===== src/rtl/demux_pkg.sv =====
// Shared types and constants for the demux route sequencer.
//   state_t  : sequencer FSM states (IDLE, SETUP, DRIVE, GAP)
//   chan_t   : 2-bit demux channel index
//   xfer_t   : captured transfer payload (channel + data bit)
//   CNT_W    : width of the hold/gap down-counter
//   NUM_CHAN : number of demux output channels
package demux_pkg;

  localparam int unsigned CNT_W    = 8;
  localparam int unsigned NUM_CHAN = 4;

  typedef logic [1:0] chan_t;

  typedef enum logic [1:0] {
    IDLE  = 2'd0,
    SETUP = 2'd1,
    DRIVE = 2'd2,
    GAP   = 2'd3
  } state_t;

  typedef struct packed {
    chan_t chan;
    logic  data;
  } xfer_t;

endpackage


===== src/rtl/demux_hold_timer.sv =====
// Loadable down-counter timing each sequencer phase.
// Ports:
//   clk      in   clock, rising edge
//   rst      in   synchronous active-high reset
//   load     in   reload the counter with load_val this edge
//   load_val in   CNT_W-bit phase length in cycles
//   done_c   out  combinational: counter sits at 1, i.e. last cycle of the phase
module demux_hold_timer
  import demux_pkg::*;
(
  input  logic             clk,
  input  logic             rst,
  input  logic             load,
  input  logic [CNT_W-1:0] load_val,
  output logic             done_c
);

  logic [CNT_W-1:0] count;

  // Counts down to zero and parks there until the next load.
  always_ff @(posedge clk) begin
    if (rst) begin
      count <= '0;
    end else if (load) begin
      count <= load_val;
    end else if (count != '0) begin
      count <= count - CNT_W'(1);
    end
  end

  assign done_c = (count == CNT_W'(1));

endmodule


===== src/rtl/demux_route_sequencer.sv =====
// Upstream driver for a 1-to-4 demux: accepts single bits over valid/ready,
// picks an explicit or round-robin channel, and drives select/data/enable
// with break-before-make timing (select settles one cycle while disabled,
// data is held HOLD_CYCLES, then GAP_CYCLES disabled before the next accept).
// Optional build macro ROUTE_COUNT_EN adds per-channel saturating route
// counters on output chan_count.
// Ports:
//   clk        in   clock, rising edge
//   rst        in   synchronous active-high reset
//   in_valid   in   upstream has a bit to route
//   in_data    in   bit to route
//   in_chan    in   explicit channel (auto_mode = 0)
//   auto_mode  in   1 = round-robin channel, sampled on accept only
//   in_ready   out  combinational: idle and not in reset
//   dmx_I      out  demux data
//   dmx_S      out  demux select
//   dmx_En     out  demux enable, active-low
//   busy       out  transfer in progress
//   chan_count out  (ROUTE_COUNT_EN only) four 8-bit counters, channel k at [8k+7:8k]
module demux_route_sequencer
  import demux_pkg::*;
#(
  parameter int unsigned HOLD_CYCLES = 4,
  parameter int unsigned GAP_CYCLES  = 1
) (
  input  logic        clk,
  input  logic        rst,
  input  logic        in_valid,
  input  logic        in_data,
  input  logic [1:0]  in_chan,
  input  logic        auto_mode,
  output logic        in_ready,
  output logic        dmx_I,
  output logic [1:0]  dmx_S,
  output logic        dmx_En,
  output logic        busy
`ifdef ROUTE_COUNT_EN
  ,
  output logic [31:0] chan_count
`endif
);

  localparam logic [CNT_W-1:0] SETUP_VAL = CNT_W'(1);
  localparam logic [CNT_W-1:0] HOLD_VAL  = CNT_W'(HOLD_CYCLES);
  localparam logic [CNT_W-1:0] GAP_VAL   = CNT_W'(GAP_CYCLES);

  state_t           state, state_d;
  xfer_t            xfer, xfer_d;
  chan_t            rr_ptr, rr_d;
  logic             accept;
  logic             tmr_load;
  logic [CNT_W-1:0] tmr_val;
  logic             tmr_done;
  logic             dmx_I_d;
  chan_t            dmx_S_d;
  logic             dmx_En_d;
  logic             busy_d;

  assign in_ready = (state == IDLE) && !rst;
  assign accept   = in_valid && in_ready;

  demux_hold_timer u_timer (
    .clk      (clk),
    .rst      (rst),
    .load     (tmr_load),
    .load_val (tmr_val),
    .done_c   (tmr_done)
  );

  // Next-state, capture and phase-timer control; outputs follow the next state.
  always_comb begin
    state_d  = state;
    xfer_d   = xfer;
    rr_d     = rr_ptr;
    tmr_load = 1'b0;
    tmr_val  = '0;

    case (state)
      IDLE: begin
        if (accept) begin
          state_d     = SETUP;
          xfer_d.data = in_data;
          xfer_d.chan = auto_mode ? rr_ptr : chan_t'(in_chan);
          // chan_t is 2 bits wide, so the increment wraps 3 -> 0.
          if (auto_mode) rr_d = rr_ptr + chan_t'(1);
          tmr_load    = 1'b1;
          tmr_val     = SETUP_VAL;
        end
      end
      SETUP: begin
        if (tmr_done) begin
          state_d  = DRIVE;
          tmr_load = 1'b1;
          tmr_val  = HOLD_VAL;
        end
      end
      DRIVE: begin
        if (tmr_done) begin
          if (GAP_CYCLES != 0) begin
            state_d  = GAP;
            tmr_load = 1'b1;
            tmr_val  = GAP_VAL;
          end else begin
            state_d = IDLE;
          end
        end
      end
      GAP: begin
        if (tmr_done) state_d = IDLE;
      end
      default: state_d = IDLE;
    endcase

    // Captured channel only changes on accept, so select moves only into SETUP.
    dmx_S_d  = xfer_d.chan;
    dmx_En_d = (state_d != DRIVE);
    dmx_I_d  = (state_d == DRIVE) && xfer_d.data;
    busy_d   = (state_d != IDLE);
  end

  // State, capture and registered demux outputs.
  always_ff @(posedge clk) begin
    if (rst) begin
      state  <= IDLE;
      xfer   <= '0;
      rr_ptr <= '0;
      dmx_I  <= 1'b0;
      dmx_S  <= '0;
      dmx_En <= 1'b1;
      busy   <= 1'b0;
    end else begin
      state  <= state_d;
      xfer   <= xfer_d;
      rr_ptr <= rr_d;
      dmx_I  <= dmx_I_d;
      dmx_S  <= dmx_S_d;
      dmx_En <= dmx_En_d;
      busy   <= busy_d;
    end
  end

`ifdef ROUTE_COUNT_EN
  logic [NUM_CHAN-1:0][CNT_W-1:0] cnt_q;
  logic                           drive_entry;

  assign drive_entry = (state == SETUP) && (state_d == DRIVE);

  // One saturating counter per channel, bumped as a bit starts driving.
  always_ff @(posedge clk) begin
    if (rst) begin
      cnt_q <= '0;
    end else if (drive_entry && (cnt_q[xfer.chan] != '1)) begin
      cnt_q[xfer.chan] <= cnt_q[xfer.chan] + CNT_W'(1);
    end
  end

  assign chan_count = cnt_q;
`endif

endmodule


===== config.mk =====
export PLATFORM = asap7
export DESIGN_NAME = demux_route_sequencer
export DESIGN_NICKNAME = d
export VERILOG_FILES = /design/src/rtl/demux_pkg.sv /design/src/rtl/demux_hold_timer.sv /design/src/rtl/demux_route_sequencer.sv
export SDC_FILE = /design/constraint.sdc
export NUM_CORES = 1
export LEC_CHECK = 0
export BUFFER_PORTS_ARGS = -buffer_cell BUFx2_ASAP7_75t_R
export CORE_MARGIN = 1
export CORE_UTILIZATION = 55
export CORNER = TC
export CTS_CLUSTER_SIZE = 30
export DETAILED_ROUTE_END_ITERATION = 12
export GPL_ROUTABILITY_DRIVEN = 0
export HOLD_SLACK_MARGIN = 8.0
export PLACE_DENSITY_LB_ADDON = 0.2
export SYNTH_ARGS = -nofsm -noshare
export SYNTH_HDL_FRONTEND = slang
export SYNTH_SLANG_ARGS = --single-unit

===== constraint.sdc =====
# times in ps, capacitances in fF
create_clock -name clk -period 360 [get_ports clk]
set_input_delay 72 -clock clk [delete_from_list [all_inputs] [get_ports clk]]
set_output_delay 72 -clock clk [all_outputs]
set_load 3 [all_outputs]

==> impl_metrics.sql, run 1 <==
INSERT INTO impl_metrics (metric_group, metric, value, unit) VALUES
('status', 'run_status', 'finished clean', ''),
('synth', 'syn_avg_cell_area', '0.1308', 'µm²'),
('synth', 'largest_family_of_logic_cells_by_synthesized_area', 'simple AND/OR/NAND/NOR gates', ''),
('power', 'combinationalPowerShare', '43.2', '%'),
('setup_path', 'worst-endpoint-required', '288', 'ps'),
('clock_network', 'post_cts.resized_instances', '0', ''),
('setup_path', 'path_cells', 'NAND2x1 -> NOR2x1 -> BUFx2', ''),
('floorplan', 'initial_core_util', '58.76', '%'),
('final_layout', 'layout.area.seq', '5.249', 'µm²'),
('clock_network', 'cts-buffers-inserted', '3', ''),
('clock_network', 'htree_levels', '1', ''),
('synth', 'sequential_to_total_area_share_from_yosys_stat', '40.96', '%'),
('timing', 'finalCritPeriodShare', '78.08', '%'),
('route', 'viasPerCell', '6.126', ''),
('floorplan', 'die_w', '6.827', 'µm'),
('clock_network', 'insertion_delay_of_the_later_clocked_pin_in_the_worst_skew_pair', '45', 'ps'),
('job', 'maxCapViolations', '0', ''),
('timing', 'worst_slew_margin_rel', '80.54', '%'),
('clock_network', 'holdBufCountCts', '0', ''),
('setup_path', 'timing.critical_path.from_type', 'register', ''),
('timing', 'final_critical_period', '281.1', 'ps'),
('setup_path', 'cp_max_fo', '7', ''),
('timing', 'final_critical_path_setup_slack', '78.91', 'ps'),
('synth', 'synth_warnings', '1', ''),
('placed_design', 'post_dp_cell_area', '14.30', 'µm²'),
('synth', 'postSynthCellCount', '98', ''),
('global_route', 'global_route.overflow_total', '0', ''),
('clock_network', 'tritoncts_clock_tree', 'built', ''),
('route', 'routed_wire_length_per_instance', '1.308', 'µm'),
('global_route', 'grt_max_degree', '11', ''),
('timing', 'rsz0062_at_grt', 'false', ''),
('floorplan', 'row_count', '17', ''),
('final_layout', 'areaGrowthSynthToFinish', '14.22', '%'),
('synth', 'synth-seq-cells', '18', ''),
('synth', 'netlist_area', '12.82', 'µm²'),
('global_route', 'grt_pass1_vias', '864', ''),
('final_layout', 'design.final.nets', '117', ''),
('setup_path', 'crit_arrival', '209', 'ps'),
('timing', 'fmax', '3558', 'MHz'),
('power', 'pwr-share-seq', '42.0', '%'),
('floorplan', 'area_of_the_die', '46.61', 'µm²'),
('timing', 'drv_slew', '0', ''),
('route', 'drt_pass1_iterations', '2', ''),
('clock_network', 'cts_max_path_buffers', '2', ''),
('synth', 'synth_compound_area_share', '20.93', '%'),
('power', 'peakVddDrop', '0.006284', 'V'),
('synth', 'synth_top_area_share', '40.96', '%'),
('final_layout', 'drive_gt1_share', '37.61', '%'),
('clock_network', 'cts_sinks', '18', ''),
('setup_path', 'timing.critical_path.max_delay_family', 'flip-flops', ''),
('route', 'detail_route.iter0.violations', '32', ''),
('synth', 'post_synth_fa_ha_maj_area_fraction', '0', '%'),
('placed_design', 'dp_worst_setup_slack', '91.36', 'ps'),
('route', 'via_count', '876', ''),
('power', 'internal_power', '0.0001390', 'W'),
('synth', 'ys_top_cells_by_area', 'DFFHQNx1_ASAP7_75t_R (41%), AND2x2_ASAP7_75t_R (6.8%), OA211x2_ASAP7_75t_R (5.5%)', ''),
('clock_network', 'number_of_setup_buffers_added_after_cts', '0', ''),
('hold_path', 'holdCritPathClass', 'in -> reg', ''),
('route', 'drtAntennaViolNets', '0', ''),
('route', 'routed_wl', '187', 'µm'),
('global_route', 'groute.usage.overall', '5.880', '%'),
('synth', 'synthArstFlopShare', '0', '%'),
('route', 'drc', '0', ''),
('final_layout', 'multi_input_comb_area', '6.576', 'µm²'),
('synth', 'synth_fp_nets', '105', ''),
('setup_path', 'timing.critical_path.slowest_cell_delay', '79', 'ps'),
('timing', 'worstMarginPinSlew', '62.28', 'ps'),
('timing', 'hold_violations', '0', ''),
('final_layout', 'antenna_cells', '0', ''),
('floorplan', 'top_level_ports', '13', ''),
('timing', 'final_setup_violation_count', '0', '');
## worst reg2reg max path, stage by stage, from the launching register on
cell	delay, ps
DFFHQNx1_ASAP7_75t_R	76
AND4x2_ASAP7_75t_R	48
AND4x2_ASAP7_75t_R	47
AOI211x1_ASAP7_75t_R	35
OA211x2_ASAP7_75t_R	51
## power by group through the flow
stage | logic (W) | clock network [W] | registers [W]
finish | 0.0000938 | 0.0000320 | 0.0000910
floorplan | 0.0000906 | 0 | 0.0000890
CTS | 0.0000942 | 0.0000325 | 0.0000911
detailed placement | 0.0000939 | 0 | 0.0000938
global placement | 0.0000935 | 0 | 0.0000936
global route | 0.0000983 | 0.0000341 | 0.0000922
## through the flow
stage	hold WS (ps)	instances	utilization [%]	power [W]
global placement	56.33	139	65.57	0.0001871
floorplan	54.42	98	-	0.0001797
finish	48.25	143	67.11	0.0002168
global route	48.72	143	67.11	0.0002247
CTS	48.25	143	67.11	0.0002178
detailed placement	57.39	139	65.57	0.0001877
## synthesized netlist by cell type, types with 3 or more instances
cell / instances
OA211x2_ASAP7_75t_R: 6
AND4x2_ASAP7_75t_R: 3
AOI211x1_ASAP7_75t_R: 3
NAND2x1_ASAP7_75t_R: 7
DFFHQNx1_ASAP7_75t_R: 18
XOR2x2_ASAP7_75t_R: 3
AO21x1_ASAP7_75t_R: 6
AND2x2_ASAP7_75t_R: 10
BUFx2_ASAP7_75t_R: 4
OR3x1_ASAP7_75t_R: 3
INVx1_ASAP7_75t_R: 14
## layout by cell type (no fill, tap or decap), drive strengths merged, types with 3 or more instances in the layout
cell type  netlist  layout
OA211            6       6
XOR2             3       3
AND2            10      10
AND4             5       5
INV             14      14
BUF              5      16
OR3              3       3
AO21             6       6
DFFHQN          18      18
NAND2            7       7
AOI211           3       3
## layout make-up
type / instances / share of cell area (%)
well taps: 34 / 6.773
inverters: 14 / 4.183
repair buffers: 12 / 5.976
flip-flops and latches: 18 / 35.86
multi-input cells: 61 / 44.92
clock buffers: 4 / 2.291
## sequential cells by signal (all words and copies together) (netlist names)
name	flops
state	2
dmx_En	1
busy	1
dmx_I	1
xfer	3
rr_ptr	2
u_timer.count	8
## metal layers
| metal | routed length, µm | share of wire (%) | global-route usage (%) | up-vias |
|---|---|---|---|---|
| M3 | 80 | 43 | 10.61 | 57 |
| M5 | 9 | 4.8 | 3.220 | 0 |
| M1 | - | - | - | 359 |
| M7 | 0 | 0 | 0 | - |
| M4 | 20 | 11 | 2.574 | 11 |
| M2 | 77 | 41 | 12.73 | 449 |
| M6 | 0 | 0 | 0 | 0 |
## worst paths after layout
| path | cells past startpoint | slack [ps] | to | startpoint |
|---|---|---|---|---|
| max | 3 | 79 | in_ready | state[1] |
| min | 2 | 48 | xfer[2] | rst |
| max reg2reg | 4 | 104 | u_timer.count[3] | u_timer.count[4] |
| min reg2reg | 1 | 53 | dmx_I | xfer[0] |
## cell families after synthesis
family | Yosys count
flip-flops | 18
buffers and inverters | 19
AND/OR/NAND/NOR | 35
AO/OA/AOI/OAI | 23
XOR/XNOR | 3
Note: power is estimated with default switching activity, not from simulation.
==> run 2, diff against run 1 <==
==> constraint.sdc (replaced) <==
# times in ps, capacitances in fF
create_clock -name clk -period 280 [get_ports clk]
set_input_delay 56 -clock clk [delete_from_list [all_inputs] [get_ports clk]]
set_output_delay 56 -clock clk [all_outputs]
set_load 3 [all_outputs]
==> impl_metrics.sql, run 2 (synthesis results as in run 1) <==
INSERT INTO impl_metrics (metric_group, metric, value, unit) VALUES
('floorplan', 'placeableCoreArea', '21.81', 'µm²'),
('floorplan', 'die_w', '6.827', 'µm'),
('final_layout', 'mostFrequentLayoutCells', 'DFFHQNx1_ASAP7_75t_R (18), BUFx2_ASAP7_75t_R (15), INVx1_ASAP7_75t_R (14)', ''),
('timing', 'worstMarginPinSlew', '65.08', 'ps'),
('placed_design', 'hpwlAfterDp', '157.4', 'µm'),
('floorplan', 'top_level_ports', '13', ''),
('route', 'routed_wire_length_per_instance', '1.407', 'µm'),
('clock_network', 'insertion_delay_of_the_later_clocked_pin_in_the_worst_skew_pair', '46', 'ps'),
('setup_path', 'crit_arrival', '211', 'ps'),
('global_route', 'global_route.overflow_total', '0', ''),
('timing', 'clock-skew-final', '4.233', 'ps'),
('route', 'routed_wl', '204', 'µm'),
('power', 'leakage', '12.13', 'nW'),
('timing', 'final_setup_violation_count', '0', ''),
('global_route', 'grt_pass1_vias', '826', ''),
('final_layout', 'drive_gt1_share', '38.74', '%'),
('setup_path', 'worst-endpoint-required', '224', 'ps'),
('placed_design', 'io_buffers', '12', ''),
('final_layout', 'reg_top3', 'u_timer.count: 8 flops, xfer: 3 flops', ''),
('setup_path', 'timing.critical_path.from_type', 'register', ''),
('final_layout', 'antenna_cells', '0', ''),
('timing', 'fmax', '3743', 'MHz'),
('route', 'wl_m2', '83', 'µm'),
('clock_network', 'cts_sinks', '18', ''),
('clock_network', 'cts-buffers-inserted', '3', ''),
('timing', 'drv_slew', '0', ''),
('floorplan', 'die_height', '6.827', 'µm'),
('setup_path', 'timing.critical_path.slowest_cell_delay', '80', 'ps'),
('placed_design', 'post_dp_cell_area', '14.48', 'µm²'),
('timing', 'finalCritPeriodShare', '95.41', '%'),
('clock_network', 'holdBufCountCts', '0', ''),
('route', 'drt_pass1_iterations', '2', ''),
('floorplan', 'initial_core_util', '58.76', '%'),
('final_layout', 'max_flop_register', 'u_timer.count', ''),
('final_layout', 'areaGrowthSynthToFinish', '15.58', '%'),
('timing', 'final_critical_period', '267.1', 'ps'),
('final_layout', 'mostFrequentLayoutCell', 'DFFHQNx1_ASAP7_75t_R', ''),
('setup_path', 'cp-end-kind', 'output pin', ''),
('route', 'via_count', '870', ''),
('route', 'detail_route.iter0.violations', '6', ''),
('route', 'drtAntennaViolNets', '0', ''),
('clock_network', 'number_of_setup_buffers_added_after_cts', '0', ''),
('placed_design', 'dp_worst_setup_slack', '24.57', 'ps'),
('clock_network', 'post_cts.resized_instances', '0', ''),
('final_layout', 'stdcell_area', '14.81', 'µm²'),
('clock_network', 'path_clk_slew', '31', 'ps'),
('setup_path', 'cp.buffers_inverters', '1', ''),
('timing', 'final_critical_path_setup_slack', '12.85', 'ps'),
('route', 'wl_m4', '15', 'µm'),
('hold_path', 'holdCritPathClass', 'in -> reg', ''),
('clock_network', 'tritoncts_clock_tree', 'built', ''),
('route', 'viasPerCell', '6.000', ''),
('clock_network', 'cts_root_buf', 'BUFx2_ASAP7_75t_R', ''),
('floorplan', 'row_count', '17', ''),
('setup_path', 'path_cells', 'NAND2x1 -> NOR2x1 -> BUFx2', ''),
('power', 'peakVddDrop', '0.009051', 'V'),
('route', 'route.m3.wl', '96', 'µm'),
('global_route', 'grt_max_degree', '11', ''),
('power', 'fin_total_pwr', '0.0002834', 'W'),
('clock_network', 'htree_levels', '1', ''),
('power', 'pwr_density_cell', '19130', 'nW/µm²'),
('timing', 'worst_slew_margin_rel', '79.66', '%'),
('timing', 'setup-tns-final', '0', 'ps'),
('timing', 'hold_violations', '0', ''),
('route', 'drc', '0', ''),
('status', 'run_status', 'finished clean', ''),
('clock_network', 'cts_max_path_buffers', '2', ''),
('setup_path', 'crit_path_top_delay_cell', 'DFFHQNx1_ASAP7_75t_R', ''),
('setup_path', 'cp_max_fo', '7', ''),
('final_layout', 'largest_register_ff_count', '8', ''),
('final_layout', 'design.final.nets', '119', ''),
('setup_path', 'critPathKind', 'reg -> out', ''),
('setup_path', 'timing.critical_path.max_delay_family', 'flip-flops', ''),
('global_route', 'grt_first_pass_wirelength', '345', 'µm'),
('timing', 'rsz0062_at_grt', 'false', ''),
('global_route', 'groute.usage.overall', '6.149', '%'),
('final_layout', 'layout.core_utilization', '67.91', '%'),
('job', 'maxCapViolations', '0', ''),
('floorplan', 'area_of_the_die', '46.61', 'µm²');
[run 2: changes by cell type in the layout (fill, tap and decap cells not counted)]
cell,change
BUFx3_ASAP7_75t_R,+2
[run 2: cell type report]
type	count	area [µm²]
inverter	14	0.6124
multi-input combinational	61	6.576
fill	136	6.998
sequential	18	5.249
timing repair buffer	14	1.050
tap	34	0.9914
clock buffer	4	0.3353
[run 2: path summary, 6_finish.rpt]
path,startpoint,endpoint,slack (ps),cells past startpoint
worst max-delay path,state[1],in_ready,13,3
worst min-delay path,rst,xfer[2],33,2
worst max register to register,u_timer.count[4],u_timer.count[7],23,4
worst min register to register,xfer[0],dmx_I,57,1
[run 2: per-stage QoR]
step                hold slack [ps]  cells
finish                        32.72    145
global route                  31.80    145
CTS                           31.85    145
detailed placement            57.86    141
global placement              57.51    141
floorplan                     54.42     98
[run 2: metal layers]
metal | up-vias | share of wire, % | GRT usage, %
M5 | 0 | 4.4 | 3.415
M2 | 456 | 41 | 13.89
M6 | 0 | 0 | 0
M7 | - | 0 | 0
M1 | 363 | - | -
M3 | 41 | 47 | 10.97
M4 | 10 | 7.4 | 2.193
[run 2: worst reg2reg max path: stages, from the launching register on]
cell,delay [ps]
DFFHQNx1_ASAP7_75t_R,76
AND4x2_ASAP7_75t_R,48
AND4x2_ASAP7_75t_R,46
AOI211x1_ASAP7_75t_R,37
OA211x2_ASAP7_75t_R,53
[run 2: report_power, final]
part | switching [W] | internal (W) | total [W] | leakage, nW
registers | 0.0000169 | 0.0000991 | 0.000116 | 4.01
logic | 0.0000617 | 0.0000639 | 0.000126 | 7.78
clock network | 0.0000242 | 0.0000176 | 0.0000418 | 0.341
==> run 3, diff against run 2 <==
--- a/config.mk
+++ b/config.mk
@@ -5,6 +5,7 @@
 export SDC_FILE = /design/constraint.sdc
 export NUM_CORES = 1
 export LEC_CHECK = 0
+export ABC_AREA = 1
 export BUFFER_PORTS_ARGS = -buffer_cell BUFx2_ASAP7_75t_R
 export CORE_MARGIN = 1
 export CORE_UTILIZATION = 55
==> impl_metrics.sql, run 3 <==
INSERT INTO impl_metrics (metric_group, metric, value, unit) VALUES
('route', 'viasPerCell', '5.227', ''),
('setup_path', 'cp.buffers_inverters', '1', ''),
('floorplan', 'die_height', '7.365', 'µm'),
('setup_path', 'crit_path_top_delay_cell', 'DFFHQNx1_ASAP7_75t_R', ''),
('clock_network', 'holdBufCountCts', '0', ''),
('final_layout', 'post_layout_nonfiller_instances', '176', ''),
('setup_path', 'r2r_setup_slack', '35', 'ps'),
('timing', 'worstMarginPinSlew', '76.30', 'ps'),
('global_route', 'grt_max_degree', '10', ''),
('final_layout', 'layout.area.seq', '5.249', 'µm²'),
('floorplan', 'area_of_the_die', '54.24', 'µm²'),
('global_route', 'groute.usage.overall', '5.509', '%'),
('final_layout', 'stdcell_area', '17.77', 'µm²'),
('setup_path', 'timing.critical_path.slowest_cell_delay', '79', 'ps'),
('timing', 'final_critical_path_setup_slack', '22.60', 'ps'),
('clock_network', 'insertion_delay_of_the_later_clocked_pin_in_the_worst_skew_pair', '44', 'ps'),
('setup_path', 'timing.critical_path.from_type', 'register', ''),
('timing', 'final_setup_violation_count', '0', ''),
('timing', 'clock-skew-final', '3.917', 'ps'),
('placed_design', 'dp_worst_setup_slack', '34.69', 'ps'),
('synth', 'synth_cell_types', '21', ''),
('setup_path', 'timing.critical_path.max_delay_family', 'flip-flops', ''),
('hold_path', 'holdCritPathClass', 'in -> reg', ''),
('global_route', 'global_route.overflow_total', '0', ''),
('setup_path', 'critical_path_depth', '3', ''),
('final_layout', 'antenna_cells', '0', ''),
('synth', 'syn_avg_cell_area', '0.1257', 'µm²'),
('timing', 'final_critical_period', '257.4', 'ps'),
('floorplan', 'placeableCoreArea', '27.15', 'µm²'),
('hold_path', 'hold_path_end', 'xfer[1]', ''),
('route', 'routed_wl', '206', 'µm'),
('clock_network', 'tritoncts_clock_tree', 'built', ''),
('setup_path', 'cp-end-kind', 'output pin', ''),
('setup_path', 'ff2ff_path_depth', '7', ''),
('timing', 'drv_slew', '0', ''),
('timing', 'setup-tns-final', '0', 'ps'),
('clock_network', 'post_cts.resized_instances', '0', ''),
('timing', 'timing.hold.ws', '38.26', 'ps'),
('timing', 'finalCritPeriodShare', '91.93', '%'),
('timing', 'worst_slew_margin_rel', '76.16', '%'),
('placed_design', 'hpwlAfterDp', '177.8', 'µm'),
('final_layout', 'largest_register_ff_count', '8', ''),
('status', 'run_status', 'finished clean', ''),
('synth', 'ys.flop_type', 'DFFHQNx1_ASAP7_75t_R', ''),
('route', 'wl_m4', '10', 'µm'),
('global_route', 'grt_pass1_vias', '985', ''),
('clock_network', 'htree_levels', '1', ''),
('setup_path', 'worst-endpoint-required', '224', 'ps'),
('setup_path', 'cp_max_fo', '5', ''),
('power', 'leakage', '13.40', 'nW'),
('route', 'via_count', '920', ''),
('route', 'detail_route.iter0.violations', '3', ''),
('setup_path', 'critPathKind', 'reg -> out', ''),
('floorplan', 'top_level_ports', '13', ''),
('timing', 'fmax', '3885', 'MHz'),
('hold_path', 'hold_start', 'rst', ''),
('clock_network', 'number_of_setup_buffers_added_after_cts', '0', ''),
('clock_network', 'cts_max_path_buffers', '2', ''),
('floorplan', 'die_w', '7.365', 'µm'),
('setup_path', 'critical_r2r_capture', 'dmx_En', ''),
('setup_path', 'crit_arrival', '201', 'ps'),
('synth', 'netlist_area', '15.83', 'µm²'),
('floorplan', 'row_count', '19', ''),
('job', 'maxCapViolations', '0', ''),
('synth', 'ys_top_cells_by_area', 'DFFHQNx1_ASAP7_75t_R (33%), NOR2x1_ASAP7_75t_R (9.9%), NAND2x2_ASAP7_75t_R (8.3%)', ''),
('final_layout', 'nFillCells', '162', ''),
('final_layout', 'max_flop_register', 'u_timer.count', ''),
('synth', 'synth_warnings', '1', ''),
('final_layout', 'drive_gt1_share', '30.43', '%'),
('synth', 'yosys.cell_count.top_type', 'INVx1_ASAP7_75t_R', ''),
('synth', 'synth-seq-cells', '18', ''),
('final_layout', 'mostFrequentLayoutCell', 'INVx1_ASAP7_75t_R', ''),
('clock_network', 'cts_root_buf', 'BUFx2_ASAP7_75t_R', ''),
('power', 'peakVddDrop', '0.01145', 'V'),
('clock_network', 'cts-buffers-inserted', '3', ''),
('clock_network', 'path_clk_slew', '30', 'ps'),
('synth', 'postSynthCellCount', '126', ''),
('route', 'route.m3.wl', '104', 'µm'),
('final_layout', 'reg_top3', 'u_timer.count: 8 flops, xfer: 3 flops', ''),
('route', 'drt_pass1_iterations', '2', ''),
('final_layout', 'mostFrequentLayoutCells', 'INVx1_ASAP7_75t_R (21), NOR2x1_ASAP7_75t_R (18), DFFHQNx1_ASAP7_75t_R (18)', ''),
('hold_path', 'whs_path_depth', '2', ''),
('final_layout', 'multi_input_comb_area', '9.215', 'µm²'),
('synth', 'synth_common_cells', 'INVx1_ASAP7_75t_R (21), DFFHQNx1_ASAP7_75t_R (18), NOR2x1_ASAP7_75t_R (18), AOI21x1_ASAP7_75t_R (10), NAND2x1_ASAP7_75t_R (10)', ''),
('synth', 'synthArstFlopShare', '0', '%'),
('floorplan', 'initial_core_util', '58.32', '%'),
('setup_path', 'path_cells', 'NAND2x2 -> NOR2x1 -> BUFx2', ''),
('setup_path', 'timing.critical_path.from', 'state[1]', ''),
('route', 'routed_wire_length_per_instance', '1.170', 'µm'),
('placed_design', 'post_dp_cell_area', '17.55', 'µm²'),
('final_layout', 'areaGrowthSynthToFinish', '12.25', '%'),
('power', 'pwr_density_cell', '25600', 'nW/µm²'),
('placed_design', 'io_buffers', '12', ''),
('synth', 'synth_top_cell_by_area', 'DFFHQNx1_ASAP7_75t_R', ''),
('synth', 'synth_top_area_share', '33.15', '%'),
('route', 'wl_m2', '79', 'µm'),
('clock_network', 'cts_sinks', '18', ''),
('placed_design', 'place.detailed.instances', '173', ''),
('route', 'drtAntennaViolNets', '0', ''),
('setup_path', 'timing.rr.start', 'u_timer.count[1]', ''),
('global_route', 'grt_first_pass_wirelength', '369', 'µm'),
('final_layout', 'design.final.nets', '147', ''),
('timing', 'rsz0062_at_grt', 'false', ''),
('route', 'drc', '0', ''),
('synth', 'synth_fp_nets', '133', ''),
('synth', 'sequential_to_total_area_share_from_yosys_stat', '33.15', '%'),
('timing', 'hold_violations', '0', '');
## run 3: cell types whose count changed after synthesis, moves of 4 or more
cell                 delta
AND2x2_ASAP7_75t_R      -7
AND3x1_ASAP7_75t_R      +4
AOI21x1_ASAP7_75t_R     +9
INVx1_ASAP7_75t_R       +7
NAND2x2_ASAP7_75t_R     +9
NOR2x1_ASAP7_75t_R     +16
NOR2x2_ASAP7_75t_R      +4
OA211x2_ASAP7_75t_R     -6
## run 3: cell families (layout without fill, tap and decap cells)
family                 Yosys count  count (layout)  synth area share [%]
flip-flops                      18              18                 33.15
XOR/XNOR                         3               3                 3.039
buffers and inverters           27              39                 8.656
AND/OR/NAND/NOR                 58              58                 41.25
AO/OA/AOI/OAI                   20              20                 13.90
## run 3: power breakdown
part | leakage (nW) | switching [W] | internal (W)
clock | 0.205 | 0.0000218 | 0.0000112
sequential | 4.01 | 0.0000290 | 0.000118
combinational | 9.18 | 0.000167 | 0.000108
total | 13.4 | 0.000218 | 0.000237
## run 3: layer usage
metal | global-route usage, % | vias up | part of all wire (%)
M6 | 0 | 0 | 0
M7 | 0 | - | 0
M1 | - | 407 | -
M4 | 1.932 | 13 | 4.9
M3 | 11.56 | 24 | 50
M5 | 2.881 | 0 | 5.8
M2 | 10.46 | 476 | 38
## run 3: area by class of cell
type | count | share of cell area, %
clock buffer | 3 | 1.231
inverter | 24 | 6.235
multi-input combinational | 81 | 51.85
sequential | 18 | 29.53
tap | 38 | 6.235
timing repair buffer | 12 | 4.922
## run 3: worst max-delay path by stage
stage          slack, ps               end
2_1_floorplan         52  u_timer.count[5]
3_3_place_gp          37  u_timer.count[5]
3_5_place_dp          35            dmx_En
4_1_cts               20          in_ready
5_1_grt               13          in_ready
6_report              23          in_ready
## run 3: metrics by stage
step / utilization [%] / total power [W]
3_5_place_dp: 64.66 / 0.0004282
3_3_place_gp: 64.66 / 0.0004242
6_report: 65.47 / 0.0004549
4_1_cts: 65.47 / 0.0004596
2_1_floorplan: - / 0.0004022
5_1_grt: 65.47 / 0.0004742
## run 3: worst register-to-register path: stages, from the launching register on
cell	delay (ps)
DFFHQNx1_ASAP7_75t_R	77
NAND2x2_ASAP7_75t_R	30
NOR2x2_ASAP7_75t_R	23
NAND2x2_ASAP7_75t_R	25
AOI21x1_ASAP7_75t_R	19
NAND2x1_ASAP7_75t_R	26
INVx1_ASAP7_75t_R	19
NAND2x2_ASAP7_75t_R	14
